### src/rtl/alu_pkg.sv
// alu_pkg: shared class/opcode/flag/state constants for the sequenced ALU
package alu_pkg;
   localparam logic [1:0] SM_MEM = 2'b00, SM_ARITH = 2'b01, SM_LOGIC = 2'b10, SM_FLOW = 2'b11;
   localparam logic [3:0] OP_LDI = 4'd0, OP_LDM = 4'd1, OP_STM = 4'd2;
   localparam logic [3:0] OP_CMP = 4'd0, OP_ADD = 4'd1, OP_SUB = 4'd2, OP_ADC = 4'd3, OP_MUL = 4'd4;
   localparam logic [3:0] OP_AND = 4'd0, OP_OR = 4'd1, OP_XOR = 4'd2, OP_NOT = 4'd3, OP_SL0 = 4'd4;
   localparam logic [3:0] OP_SL1 = 4'd5, OP_SR0 = 4'd6, OP_SR1 = 4'd7, OP_ROL = 4'd8, OP_ROR = 4'd9;
   localparam logic [3:0] OP_JMP = 4'd0, OP_JNZ = 4'd1, OP_JZ = 4'd2, OP_JNC = 4'd3, OP_JC = 4'd4;
   localparam int FLG_C = 0, FLG_Z = 1, FLG_N = 2, FLG_V = 3;
   localparam logic [0:0] ST_IDLE = 1'b0, ST_MUL = 1'b1;
endpackage

### src/rtl/alu_mul_seq.sv
// alu_mul_seq: iterative shift-add multiplier, one partial product per cycle
module alu_mul_seq #(
   parameter int WIDTH = 8
) (
   input  logic               clk,
   input  logic               rst_n,
   input  logic               start,
   input  logic [WIDTH-1:0]   a,
   input  logic [WIDTH-1:0]   b,
   output logic               busy,
   output logic               done,
   output logic [2*WIDTH-1:0] prod
);
   localparam int CW = $clog2(WIDTH + 1);
   logic [CW-1:0]      cnt;
   logic [2*WIDTH-1:0] mcand;
   logic [WIDTH-1:0]   mplier;
   assign done = busy && cnt == CW'(WIDTH);
   always_ff @(posedge clk) begin
      if (!rst_n) begin
         busy   <= 1'b0;
         cnt    <= '0;
         prod   <= '0;
         mcand  <= '0;
         mplier <= '0;
      end else if (start) begin
         busy   <= 1'b1;
         cnt    <= '0;
         prod   <= '0;
         mcand  <= {{WIDTH{1'b0}}, a};
         mplier <= b;
      end else if (busy) begin
         if (done) busy <= 1'b0;
         else begin
            prod   <= prod + (mplier[0] ? mcand : '0);
            mcand  <= mcand << 1;
            mplier <= mplier >> 1;
            cnt    <= cnt + 1'b1;
         end
      end
   end
endmodule

### src/rtl/alu_seq.sv
// alu_seq: handshaked ALU with flag file, branch resolve and sequential multiply
module alu_seq import alu_pkg::*; #(
   parameter int WIDTH  = 8,
   parameter bit MUL_EN = 1'b1
) (
   input  logic             clk,
   input  logic             rst_n,
   input  logic             in_valid,
   output logic             in_ready,
   input  logic [1:0]       sm,
   input  logic [3:0]       op,
   input  logic [WIDTH-1:0] rs1,
   input  logic [WIDTH-1:0] rs2,
   output logic             out_valid,
   input  logic             out_ready,
   output logic [WIDTH-1:0] rd,
   output logic             wb_en,
   output logic             br_taken,
   output logic [3:0]       flags,
   output logic             illegal
);
   logic [0:0]         state;
   logic               acc, is_mul, mul_busy, mul_done;
   logic [2*WIDTH-1:0] prod;
   logic [WIDTH:0]     sum, dif;
   logic [WIDTH-1:0]   res, zv;
   logic               c_n, v_n, upd, wb_n, br_n, ill_n;
   logic [3:0]         fnew, mfl;
   assign in_ready = rst_n && state == ST_IDLE && !mul_busy && (!out_valid || out_ready);
   assign is_mul   = MUL_EN && sm == SM_ARITH && op == OP_MUL;
   assign acc      = in_valid && in_ready;
   assign fnew     = {v_n, zv[WIDTH-1], zv == '0, c_n};
   assign mfl      = {1'b0, prod[WIDTH-1], prod[WIDTH-1:0] == '0, |prod[2*WIDTH-1:WIDTH]};
   always_comb begin
      sum   = {1'b0, rs1} + {1'b0, rs2} + {{WIDTH{1'b0}}, op == OP_ADC && flags[FLG_C]};
      dif   = {1'b0, rs1} - {1'b0, rs2};
      res   = '0;
      zv    = '0;
      c_n   = 1'b0;
      v_n   = 1'b0;
      upd   = 1'b0;
      wb_n  = 1'b0;
      br_n  = 1'b0;
      ill_n = 1'b0;
      case (sm)
         SM_MEM: begin
            ill_n = op > OP_STM;
            res   = ill_n ? '0 : rs2;
            wb_n  = op == OP_LDI || op == OP_LDM;
         end
         SM_ARITH: case (op)
            OP_CMP, OP_SUB: begin
               res  = op == OP_CMP ? rs1 : dif[WIDTH-1:0];
               zv   = dif[WIDTH-1:0];
               c_n  = ~dif[WIDTH];
               v_n  = (rs1[WIDTH-1] != rs2[WIDTH-1]) && (dif[WIDTH-1] != rs1[WIDTH-1]);
               upd  = 1'b1;
               wb_n = op == OP_SUB;
            end
            OP_ADD, OP_ADC: begin
               res  = sum[WIDTH-1:0];
               zv   = sum[WIDTH-1:0];
               c_n  = sum[WIDTH];
               v_n  = (rs1[WIDTH-1] == rs2[WIDTH-1]) && (sum[WIDTH-1] != rs1[WIDTH-1]);
               upd  = 1'b1;
               wb_n = 1'b1;
            end
            OP_MUL:  ill_n = !MUL_EN;
            default: ill_n = 1'b1;
         endcase
         SM_LOGIC: begin
            case (op)
               OP_AND: res = rs1 & rs2;
               OP_OR:  res = rs1 | rs2;
               OP_XOR: res = rs1 ^ rs2;
               OP_NOT: res = ~rs1;
               OP_SL0: {c_n, res} = {rs1, 1'b0};
               OP_SL1: {c_n, res} = {rs1, 1'b1};
               OP_SR0: {res, c_n} = {1'b0, rs1};
               OP_SR1: {res, c_n} = {1'b1, rs1};
               OP_ROL: {c_n, res} = {rs1[WIDTH-1], rs1[WIDTH-2:0], rs1[WIDTH-1]};
               OP_ROR: {res, c_n} = {rs1[0], rs1[WIDTH-1:1], rs1[0]};
               default: ill_n = 1'b1;
            endcase
            zv   = res;
            upd  = !ill_n;
            wb_n = !ill_n;
         end
         default: begin
            ill_n = op > OP_JC;
            res   = ill_n ? '0 : rs2;
            br_n  = !ill_n && (op == OP_JMP || (op == OP_JNZ && !flags[FLG_Z]) ||
                    (op == OP_JZ && flags[FLG_Z]) || (op == OP_JNC && !flags[FLG_C]) ||
                    (op == OP_JC && flags[FLG_C]));
         end
      endcase
   end
   alu_mul_seq #(.WIDTH(WIDTH)) u_mul (
      .clk   (clk),
      .rst_n (rst_n),
      .start (acc && is_mul),
      .a     (rs1),
      .b     (rs2),
      .busy  (mul_busy),
      .done  (mul_done),
      .prod  (prod)
   );
   always_ff @(posedge clk) begin
      if (!rst_n) begin
         state     <= ST_IDLE;
         out_valid <= 1'b0;
         rd        <= '0;
         wb_en     <= 1'b0;
         br_taken  <= 1'b0;
         illegal   <= 1'b0;
         flags     <= '0;
      end else if (mul_done) begin
         state     <= ST_IDLE;
         out_valid <= 1'b1;
         rd        <= prod[WIDTH-1:0];
         wb_en     <= 1'b1;
         br_taken  <= 1'b0;
         illegal   <= 1'b0;
         flags     <= mfl;
      end else if (acc && is_mul) begin
         state     <= ST_MUL;
         out_valid <= 1'b0;
      end else if (acc) begin
         out_valid <= 1'b1;
         rd        <= res;
         wb_en     <= wb_n;
         br_taken  <= br_n;
         illegal   <= ill_n;
         if (upd) flags <= fnew;
      end else if (out_ready) out_valid <= 1'b0;
   end
endmodule

### config.mk
export PLATFORM = asap7
export DESIGN_NAME = alu_seq
export DESIGN_NICKNAME = d
export VERILOG_FILES = /design/src/rtl/alu_pkg.sv /design/src/rtl/alu_mul_seq.sv /design/src/rtl/alu_seq.sv
export SDC_FILE = /design/constraint.sdc
export NUM_CORES = 1
export LEC_CHECK = 0
export BUFFER_PORTS_ARGS = -buffer_cell BUFx2_ASAP7_75t_R
export CAP_MARGIN = 20
export CORE_UTILIZATION = 35
export CORNER = TC
export DETAILED_ROUTE_END_ITERATION = 10
export PLACE_DENSITY = 0.51
export SYNTH_ARGS = -nofsm -noshare
export SYNTH_HDL_FRONTEND = slang
export SYNTH_SLANG_ARGS = --single-unit
### constraint.sdc
# times in ps, capacitances in fF
create_clock -name clk -period 755 [get_ports clk]
set_input_delay 37.75 -clock clk [delete_from_list [all_inputs] [get_ports clk]]
set_output_delay 37.75 -clock clk [all_outputs]
set_load 1 [all_outputs]
# Word-level counts from Yosys, hierarchy flattened
# Cells that the tools add are included.
# W data, S select, Z words.
# word_totals
register_bits	62
out_inout_bits	17
elab_cells	146
# op_classes
n_addsub	5
order_cmp	2
eq_ne	18
mux	46
bitwise	9
reduce_logical	52
# ops
op	count
$mux W8	12
$pmux W8 S10	1
$pmux W8 S2	3
$pmux W8 S3	1
$add A16 B16 Y16	1
$eq A4 B3 Y1 const B	4
$logic_not A8 Y1	2
$mux W1	16
$mux W16	1
$logic_and A1 B1 Y1	15
$eq A4 B4 Y1 const B	3
$mux W3	4
$pmux W1 S2	6
$reduce_or A10 Y1	1
$add A8 B8 Y9	1
$add A9 B1 Y9	1
$reduce_or A3 Y1	3
$sub A8 B8 Y9	1
$and A8 B8 Y8	1
$eq A4 B2 Y1 const B	2
$not A8 Y8	1
$or A8 B8 Y8	1
$reduce_and A2 Y1	4
$reduce_or A2 Y1	4
23 further kinds	43

# Depth between registers and ports, before layout
# Gate-level depths: netlist (run 1).
# depth
word_depth	10
ltp_mapped	18
depth_no_buf	17

# By module
# From an unflattened synthesis (run 1), not the netlist that was laid out.
# unflattened
hier_cells	817
area_unflattened_um2	93.283
# by_module_without_submodules
mod	n_inst	cells_per_inst	area_per_inst_um2	seq_area_each_um2
alu_mul_seq	1	422	50.243	13.122
alu_seq	1	395	43.040	4.957

# Least setup slack after synthesis (run 1)
# No wires, ideal clock.
# synth_timing
kind	reg-to-reg
from	register u_mul.mplier[0]
to	register u_mul.prod[14]
setup_time_ps	20.1
t_arrival_ps	634.4
slack_ps	100.5
stages_incl_launch_ff	19
n_path_buf	5
period_less_slack_ps	654.5
cell_sequence	DFFHQNx1 BUFx3 BUFx2 BUFx2 BUFx2 BUFx2 NOR2x1 FAx1 AOI221x1 AOI221x1 OA211x2 OA31x2 AO221x1 AO22x2 AO32x1 OA211x2 XNOR2x1 OAI21x1 AND3x2
# synth_between
elab_chain_len	2
# synth_lines
item	line_no	rtl
start: declaration	alu_mul_seq.sv:17	logic [WIDTH-1:0] mplier;
start signal: assignment	alu_mul_seq.sv:37	mplier <= mplier >> 1;
$mux W16	alu_mul_seq.sv:35	prod <= prod + (mplier[0] ? mcand : '0);
$add A16 B16 Y16	alu_mul_seq.sv:35	
end signal: assignment	alu_mul_seq.sv:35	
end: declaration	alu_mul_seq.sv:12	output logic [2*WIDTH-1:0] prod
# Every way passes these cells.
# A chain may end at the register's enable or synchronous reset.

# Worst setup path after layout (run 1)
# layout_timing
from	register u_mul.prod[0]
to	register u_mul.prod[14]
# layout_between
elab_chain_len	1
# layout_lines
item	line_no
$add A16 B16 Y16	alu_mul_seq.sv:35
# Every way passes these cells.

==> results of run 1 <==
-- per-layer routing --
layer  share of wire  vias up  wire (um)
M1                 -     2628          -
M2              0.41     3726        847
M3              0.48      405       1008
M4             0.083       59        173
M5             0.025        0         53
M6                 0        0          0
M7                 0        -          0
-- how the worst min path moves through the flow --
stage                                endpoint  cells after the start  slack, ps                      start
floorplan              out_valid$_SDFFE_PN0P_                      2         55                  out_ready
global placement    u_mul.cnt[2]$_SDFFE_PP0P_                      2         69  u_mul.cnt[2]$_SDFFE_PP0P_
detailed placement         state$_SDFFE_PP0P_                      2         70         state$_SDFFE_PP0P_
CTS                    out_valid$_SDFFE_PN0P_                      4         16                  out_ready
global route           out_valid$_SDFFE_PN0P_                      4         13                  out_ready
finish                 out_valid$_SDFFE_PN0P_                      4         17                  out_ready
-- power groups by stage --
stage	clock, mW	combinational, mW	sequential [mW]
after detailed placement	0	0.0574	0.103
after global routing	0.0884	0.0601	0.0993
final	0.0833	0.0576	0.0993
after global placement	0	0.0571	0.103
after floorplan	0	0.0485	0.103
after CTS	0.0849	0.0576	0.0993
-- final cells by class --
| cell class | count | area (um^2) | area share |
|---|---|---|---|
| clock buffers | 10 | 1.356 | 0.01493 |
| multi-input cells | 555 | 60.59 | 0.6670 |
| repair buffers | 46 | 3.397 | 0.03739 |
| well taps | 116 | 3.383 | 0.03723 |
| flip-flops and latches | 62 | 18.09 | 0.1992 |
| inverters | 73 | 3.193 | 0.03515 |
| clock inverters | 6 | 0.8311 | 0.009148 |
-- worst register-to-register path, delay by kind of cell, from the launching register on --
kind	cells	stage delay, ps
buf+inv	1	16
simple gates	2	74
fa+ha+maj	1	45
flops	1	70
xor+xnor	1	25
compound gates	12	419
-- repair_timing --
action | in CTS | in global routing
resized for setup | 0 | 0
hold endpoints to repair | 1 | 0
hold buffers | 1 | 0
-- registers in the layout, indices dropped and copies added, names as in the netlist --
signal,count
wb_en,1
br_taken,1
u_mul.busy,1
u_mul.mcand,16
rd,8
u_mul.prod,16
illegal,1
u_mul.cnt,4
u_mul.mplier,8
out_valid,1
state,1
flags,4
-- through the flow --
step                      setup WS [ps]  power, mW  hold WS (ps)    util  cell area (um^2)
final                             95.65     0.2402         16.79  0.3692             90.85
after global routing              80.51     0.2478         12.75  0.3692             90.85
after CTS                         100.5     0.2418         15.57  0.3692             90.85
after detailed placement          98.92     0.1609         69.66  0.3600             88.59
after global placement            111.9     0.1606         69.08  0.3600             88.59
after floorplan                   100.5     0.1517         54.76       -             86.87
-- layout by cell type (no fill, tap or decap), types with 6 or more instances in the layout --
master and instances:
AND2x2 53, AND3x1 37, AND4x1 7, AO21x1 58, AO221x1 16, AO32x1 20
AOI21x1 15, BUFx2 43, BUFx4 9, DFFHQNx1 61, FAx1 6, INVx1 73
MAJx2 26, NAND2x1 41, NOR2x1 25, OA211x2 32, OA21x2 42, OAI21x1 10
OAI22x1 10, OR2x2 31, OR3x1 43, OR4x1 8, XNOR2x2 32, XOR2x2 10
-- cells by family (layout without fill, tap and decap cells) --
logic type,Yosys count,in the layout,synth area share
AND/OR/NAND/NOR,252,252,0.2600
AO/OA/AOI/OAI,228,228,0.3046
buffers and inverters,139,135,0.09433
flip-flops,62,62,0.2081
XOR/XNOR,43,43,0.07956
adder cells (fa/ha/maj),32,32,0.05337
==> run metrics, run 1 <==
status complete, no violations; Clk pwr share 0.347; Remaining DRCs 0; Final Hold Vio Count 0; final std cells w/o fill around 870; Psw approximately 74 uW; share of post-route cells with drive strength above 1 0.4029; FMAX about 1500 MHz; Worst R2R End u_mul.prod[14]$_SDFFE_PP0P_; GPL Wtd Cong around 0.58; Critical path buffers and inverters 1; Antenna Violating Nets Remaining 0; largest cells by area after synthesis DFFHQNx1 (21%), XNOR2x2 (5.9%), AO21x1 (5.8%); Filler Cell Count about 1,200; Cell Pwr Density roughly 2600 nW/um^2; Pre-Repair DR Iteration Count 4; Crit. Startpoint u_mul.prod[0]$_SDFFE_PP0P_; Layout Nets ~800; area leader, netlist DFFHQNx1; Final Skew roughly 5.7 ps; Syn Inst Count 756; CP Data Required Time 807 ps; final setup vio count 0; R2R setup slack roughly 96 ps; CP peak stage delay approximately 70 ps; row count 58; CP cell instances OR3x1, OA21x2, AO221x1, AO21x1, INVx1, FAx1, AOI221x1, AOI221x1, OA211x2, OA31x2, AO221x1, AO22x2, AO32x1, OA211x2, XNOR2x1, OAI21x1, AND3x2; clk buf depth 2; Critical Path Stages 17; area grow syn2layout 4.582%; max-slew violations 0; # IOs 43; number of global-route vias before repair about 6,300; FF-to-FF Start u_mul.prod[0]$_SDFFE_PP0P_; largest net degree at the start of global routing 53; FFs w/ async S/R, synth 0; first-pass GRT wire length roughly 3200 um; dpl hpwl around 1600 um; Critical-path top delay cell DFFHQNx1; Pleak around 86 nW; setup repair after global routing missed its margin false; gr usage total 0.07817; die area approximately 320 um^2; Die X around 18 um; Routed WL ~2100 um; Inserted Diodes 0; Die H ~18 um; Starting Density 0.3530; Port Buf Inserts 42; sequential share of power 0.413; syn avg cell area approximately 0.11 um^2; CTS tree built; worst setup path category reg2reg; Worst Setup EP u_mul.prod[14]$_SDFFE_PP0P_; period utilization 0.8733; postcts setup bufs 0; Core Region 246.1 um^2; worst-skew pair later-pin latency roughly 66 ps; Slew headroom 0.3507; grt peak-use layer M2; Initial DRC Count around 220; Clock Root Buffer BUFx4; grt ovf 0; Post-Syn Nets between 700 and 800; H-tree depth 3; #FFs+latches synth 62; Hold Crit Class in2reg; routed vias/inst ~7.9; crit end category flop; Routed WL per cell about 2.4 um; top_reg_cell synth DFFHQNx1; setup TNS 0 ps; Gate power share 0.240; most common cell in the netlist INVx1; sequential fraction of the synthesis area 0.2081; sw frac 0.3081; Synth cell types 44; M3 Track Usage GR 0.1554; Max IR drop VDD about 1200 uV; top-area cell type share of the netlist area 0.2081; actual slew at the worst max-slew pin slightly above 200 ps; CTS buffer count 9; worst reg-to-reg path cell count 17; clk slew on worst S/H paths between 20 and 30 ps; fin crit period approximately 660 ps; Synth top cells by count INVx1 (73), BUFx2 (62), DFFHQNx1 (62), AO21x1 (58), AND2x2 (53); Inst Count DP roughly 850; Synth Cell Area 86.87 um^2; crit path launch type flop; Clock Sinks 62; M4 Usage GRT 0.02465; synth warn 1; M2 usage 0.1820; crit path max fanout 5; DR vias slightly below 7,000; largest delay contributor family on the critical path compound AO/OA/AOI/OAI gates; Internal Power around 170 uW; Arr. time, crit path a little over 700 ps; Max-cap violations 0
Power figures use the tool's default switching activity.
==> inputs of run 2 (changes only) <==
--- a/config.mk
+++ b/config.mk
@@ -10,7 +10,7 @@
 export CORE_UTILIZATION = 35
 export CORNER = TC
 export DETAILED_ROUTE_END_ITERATION = 10
-export PLACE_DENSITY = 0.51
+export PLACE_DENSITY = 0.53
 export SYNTH_ARGS = -nofsm -noshare
 export SYNTH_HDL_FRONTEND = slang
 export SYNTH_SLANG_ARGS = --single-unit
==> constraint.sdc (replaced) <==
# times in ps, capacitances in fF
create_clock -name clk -period 600 [get_ports clk]
set_input_delay 30 -clock clk [delete_from_list [all_inputs] [get_ports clk]]
set_output_delay 30 -clock clk [all_outputs]
set_load 1 [all_outputs]
==> run metrics, run 2 (synthesis gave the netlist of run 1 again) <==
Remaining DRCs 0; Area after DPL about 90 um^2; fin crit period about 600 ps; row count a little under 60; share of post-route cells with drive strength above 1 0.4154; worst setup path category reg2reg; WHS approximately 13 ps; FMAX roughly 1700 MHz; Routed WL a little over 2000 um; Psw around 84 uW; CTS tree built; Clock Sinks 62; clk buf depth 2; Final Skew 3.970 ps; Pleak 88.72 nW; Routed WL per cell ~2.3 um; final setup vio count 1; crit path max fanout 5; area grow syn2layout 5.924%; actual slew at the worst max-slew pin between 200 and 250 ps; sw frac 0.2772; GPL Wtd Cong between 0.5 and 0.6; final std cells w/o fill between 800 and 900; dpl hpwl ~1600 um; CTS buffer count 9; setup repair after global routing missed its margin true; worst-skew pair later-pin latency roughly 63 ps; sequential share of power 0.414; Initial DRC Count 259; routed vias/inst about 7.8; Die X around 18 um; grt ovf 0; Clk pwr share 0.345; first-pass GRT wire length between 3000 and 4000 um; Top Registers u_mul.mcand x16, u_mul.prod x16; die area between 300 and 400 um^2; pre-CTS setup slack -8.787 ps; Inserted Diodes 0; crit path launch type flop; Die H approximately 18 um; Final WS setup -1.374 ps; status finished with violations; Clock Root Buffer BUFx4; Final Hold Vio Count 0; failing checks negative setup slack; most frequent cells in the layout INVx1 (73), DFFHQNx1 (61), AO21x1 (58); Core Region ~250 um^2; Arr. time, crit path between 600 and 700 ps; Slew headroom 0.3522; Port Buf Inserts 42; Internal Power ~220 uW; H-tree depth 3; CP Data Required Time between 600 and 700 ps; Pre-Repair DR Iteration Count 4; number of global-route vias before repair 6,326; Tot Pwr between 300 and 400 uW; Inst Count DP 864; gr usage total 0.07846; clk slew on worst S/H paths 21 ps; # resized after CTS 0; Max-cap violations 0; crit end category flop; Max IR drop VDD roughly 1300 uV; Hold Crit Class in2reg; Starting Density 0.3530; Layout Nets slightly below 800; commonest non-fill, non-tap cell in the layout INVx1; Antenna Violating Nets Remaining 0; Gate power share 0.241; DR vias approximately 7,000; fin area between 90 and 100 um^2; period utilization 1.002; largest net degree at the start of global routing 41; Cell Pwr Density between 3000 and 4000 nW/um^2; max-slew violations 0; # IOs 43
## run 2: what timing repair did
action	in CTS	in global routing
pin swaps	1	1
endpoints found under the setup margin	1	1
hold buffers	1	0
setup buffers	0	3
hold endpoints to repair	1	0
## run 2: area by class of cell
| cell class | instances | area [um^2] |
|---|---|---|
| inverters | 73 | 3.193 |
| clock inverters | 1 | 0.07290 |
| well taps | 116 | 3.383 |
| flip-flops and latches | 62 | 18.09 |
| multi-input cells | 555 | 60.59 |
| clock buffers | 15 | 1.881 |
| fillers | 1240 | 154.1 |
| repair buffers | 62 | 4.797 |
## run 2: routing by layer
metal  vias up  routed length, um  GRT usage
M1        2660                  -          -
M2        3872                857     0.1898
M3         340               1002     0.1546
M4          48                157    0.01692
M5           0                 48    0.02029
M6           0                  0          0
M7           -                  0          0
## run 2: power groups by stage
| stage | registers, mW | logic (mW) | clock network [mW] |
|---|---|---|---|
| 6_report | 0.125 | 0.0726 | 0.104 |
| 5_1_grt | 0.125 | 0.0759 | 0.110 |
| 4_1_cts | 0.125 | 0.0727 | 0.106 |
| 3_5_place_dp | 0.130 | 0.0724 | 0 |
| 3_3_place_gp | 0.130 | 0.0721 | 0 |
| 2_1_floorplan | 0.130 | 0.0611 | 0 |
## run 2: worst paths after layout
check	from	endpoint	slack (ps)	depth (start not counted)
min reg2reg	u_mul.cnt[1]$_SDFFE_PP0P_	u_mul.cnt[1]$_SDFFE_PP0P_	71	2
min	out_ready	out_valid$_SDFFE_PN0P_	13	4
max reg2reg	u_mul.mplier[0]$_SDFFE_PN0P_	u_mul.prod[14]$_SDFFE_PP0P_	-1	19
max	u_mul.mplier[0]$_SDFFE_PN0P_	u_mul.prod[14]$_SDFFE_PP0P_	-1	19
## run 2: critical path: stages, from the launching register on
cell      delay (ps)
DFFHQNx2          63
OR3x1             34
OA21x2            25
AO221x1           30
AO21x1            24
INVx1             15
FAx1              39
BUFx3             34
NOR3x1            15
AOI221x1          23
BUFx3             27
OR2x2             22
OA31x2            28
AO221x1           40
AO22x2            34
AO32x1            30
OA211x2           39
XNOR2x1           24
OAI21x1           13
AND3x2            31
## run 2: metrics by stage
stage	setup TNS [ps]	util
floorplan	-28.42	-
global placement	-0.03042	0.3646
detailed placement	-8.787	0.3646
CTS	0	0.3729
global route	-19.55	0.3739
finish	-1.374	0.3739
==> inputs of run 3 (changes only) <==
--- a/config.mk
+++ b/config.mk
@@ -11,6 +11,7 @@
 export CORNER = TC
 export DETAILED_ROUTE_END_ITERATION = 10
 export PLACE_DENSITY = 0.53
+export SKIP_CTS_REPAIR_TIMING = 1
 export SYNTH_ARGS = -nofsm -noshare
 export SYNTH_HDL_FRONTEND = slang
 export SYNTH_SLANG_ARGS = --single-unit
==> run metrics, run 3 (synthesis gave the netlist of run 1 again) <==
status finished with violations; failing checks negative setup slack; period utilization 1.002; CP peak stage delay about 63 ps; crit end category flop; Final WS setup -1.111 ps; Starting Density 0.3530; Hold Crit Class in2reg; FMAX 1664 MHz; H-tree depth 3; number of global-route vias before repair ~6,300; Crit. Startpoint u_mul.mplier[0]$_SDFFE_PN0P_; Critical-path top delay cell DFFHQNx2; Final Skew approximately 3.8 ps; CTS buffer count 9; # IOs between 40 and 50; largest net degree at the start of global routing 41; Pre-Repair DR Iteration Count 4; Inserted Diodes 0; WHS approximately 13 ps; FF-to-FF Start u_mul.mplier[0]$_SDFFE_PN0P_; dpl hpwl 1557 um; Worst Setup EP u_mul.prod[14]$_SDFFE_PP0P_; Clock Root Buffer BUFx4; Pleak 88.72 nW; GPL Wtd Cong a little under 0.6; Worst R2R End u_mul.prod[14]$_SDFFE_PP0P_; actual slew at the worst max-slew pin around 210 ps; CP Data Required Time 652 ps; Top Registers u_mul.mcand x16, u_mul.prod x16; crit path max fanout 5; routed vias/inst roughly 7.7; worst reg-to-reg path cell count 19; Remaining DRCs 0; clk buf depth 2; largest delay contributor family on the critical path compound AO/OA/AOI/OAI gates; R2R setup slack -1 ps; area grow syn2layout 5.924%; DR vias 6,847; clk slew on worst S/H paths 21 ps; gr usage total 0.07846; setup TNS -1.111 ps; Critical Path Stages 19; max-slew violations 0; Max IR drop VDD 1256 uV; Final Hold Vio Count 0; Routed WL per cell between 2 and 2.5 um; Clock Sinks slightly above 60; worst-skew pair later-pin latency about 63 ps; CP cell instances OR3x1, OA21x2, AO221x1, AO21x1, INVx1, FAx1, BUFx3, NOR3x1, AOI221x1, BUFx3, OR2x2, OA31x2, AO221x1, AO22x2, AO32x1, OA211x2, XNOR2x1, OAI21x1, AND3x2; Critical path buffers and inverters 3; grt ovf 0; Port Buf Inserts 42; CTS tree built; Filler Cell Count 1,240; worst setup path category reg2reg; final setup vio count 1; pre-CTS setup slack -8.787 ps; setup repair after global routing missed its margin true; Cell Pwr Density ~3300 nW/um^2; Max-cap violations 0; Routed WL between 2000 and 2500 um; Antenna Violating Nets Remaining 0; Die X between 15 and 20 um; Slew headroom 0.3491; die area between 300 and 400 um^2; first-pass GRT wire length between 3000 and 4000 um; most frequent cells in the layout INVx1 (73), DFFHQNx1 (61), AO21x1 (58); Initial DRC Count around 220; Layout Nets between 700 and 800; fin crit period about 600 ps; share of post-route cells with drive strength above 1 0.4154; row count 58; Die H around 18 um; Core Region 246.1 um^2; commonest non-fill, non-tap cell in the layout INVx1; Arr. time, crit path ~650 ps; crit path launch type flop
-- run 3: cell counts in the layout (fill, tap and decap cells not counted) --
No cell type changed its count.
-- run 3: power breakdown --
part	internal, mW	switching (mW)
registers	0.124	0.00115
clock network	0.0585	0.0458
logic	0.0357	0.0369
total	0.218	0.0838
-- run 3: worst min-delay path by stage --
stage               from  cells after the start  slack, ps                      to
2_1_floorplan  out_ready                      2         47  out_valid$_SDFFE_PN0P_
3_3_place_gp   out_ready                      3         66  out_valid$_SDFFE_PN0P_
3_5_place_dp   out_ready                      3         66  out_valid$_SDFFE_PN0P_
4_1_cts        out_ready                      3         -6  out_valid$_SDFFE_PN0P_
5_1_grt        out_ready                      4         10  out_valid$_SDFFE_PN0P_
6_report       out_ready                      4         13  out_valid$_SDFFE_PN0P_
-- run 3: per-layer routing --
| metal | wire (um) | up-vias | track usage |
|---|---|---|---|
| M3 | 999 | 322 | 0.1546 |
| M2 | 868 | 3815 | 0.1898 |
| M1 | - | 2660 | - |
| M7 | 0 | - | 0 |
| M4 | 142 | 50 | 0.01692 |
| M6 | 0 | 0 | 0 |
| M5 | 51 | 0 | 0.02029 |
-- run 3: cell type report --
cell class | instances | area [um^2] | area share
multi-input cells | 555 | 60.59 | 0.6585
well taps | 116 | 3.383 | 0.03676
clock buffers | 15 | 1.881 | 0.02044
repair buffers | 62 | 4.797 | 0.05213
clock inverters | 1 | 0.07290 | 0.0007923
flip-flops and latches | 62 | 18.09 | 0.1966
inverters | 73 | 3.193 | 0.03470
-- run 3: worst register-to-register path, stage delays in order (launching register included) --
cell and delay, ps:
DFFHQNx2 63, OR3x1 34, OA21x2 25, AO221x1 30
AO21x1 24, INVx1 14, FAx1 39, BUFx3 34
NOR3x1 15, AOI221x1 23, BUFx3 27, OR2x2 22
OA31x2 28, AO221x1 40, AO22x2 34, AO32x1 30
OA211x2 40, XNOR2x1 25, OAI21x1 13, AND3x2 31
-- run 3: metrics by stage --
stage	cell area, um^2	power, mW	util	instances
global route	92.01	0.3108	0.3739	884
finish	92.01	0.3020	0.3739	884
detailed placement	89.73	0.2026	0.3646	864
CTS	91.68	0.3035	0.3726	880
global placement	89.73	0.2023	0.3646	864
floorplan	86.96	0.1909	-	756
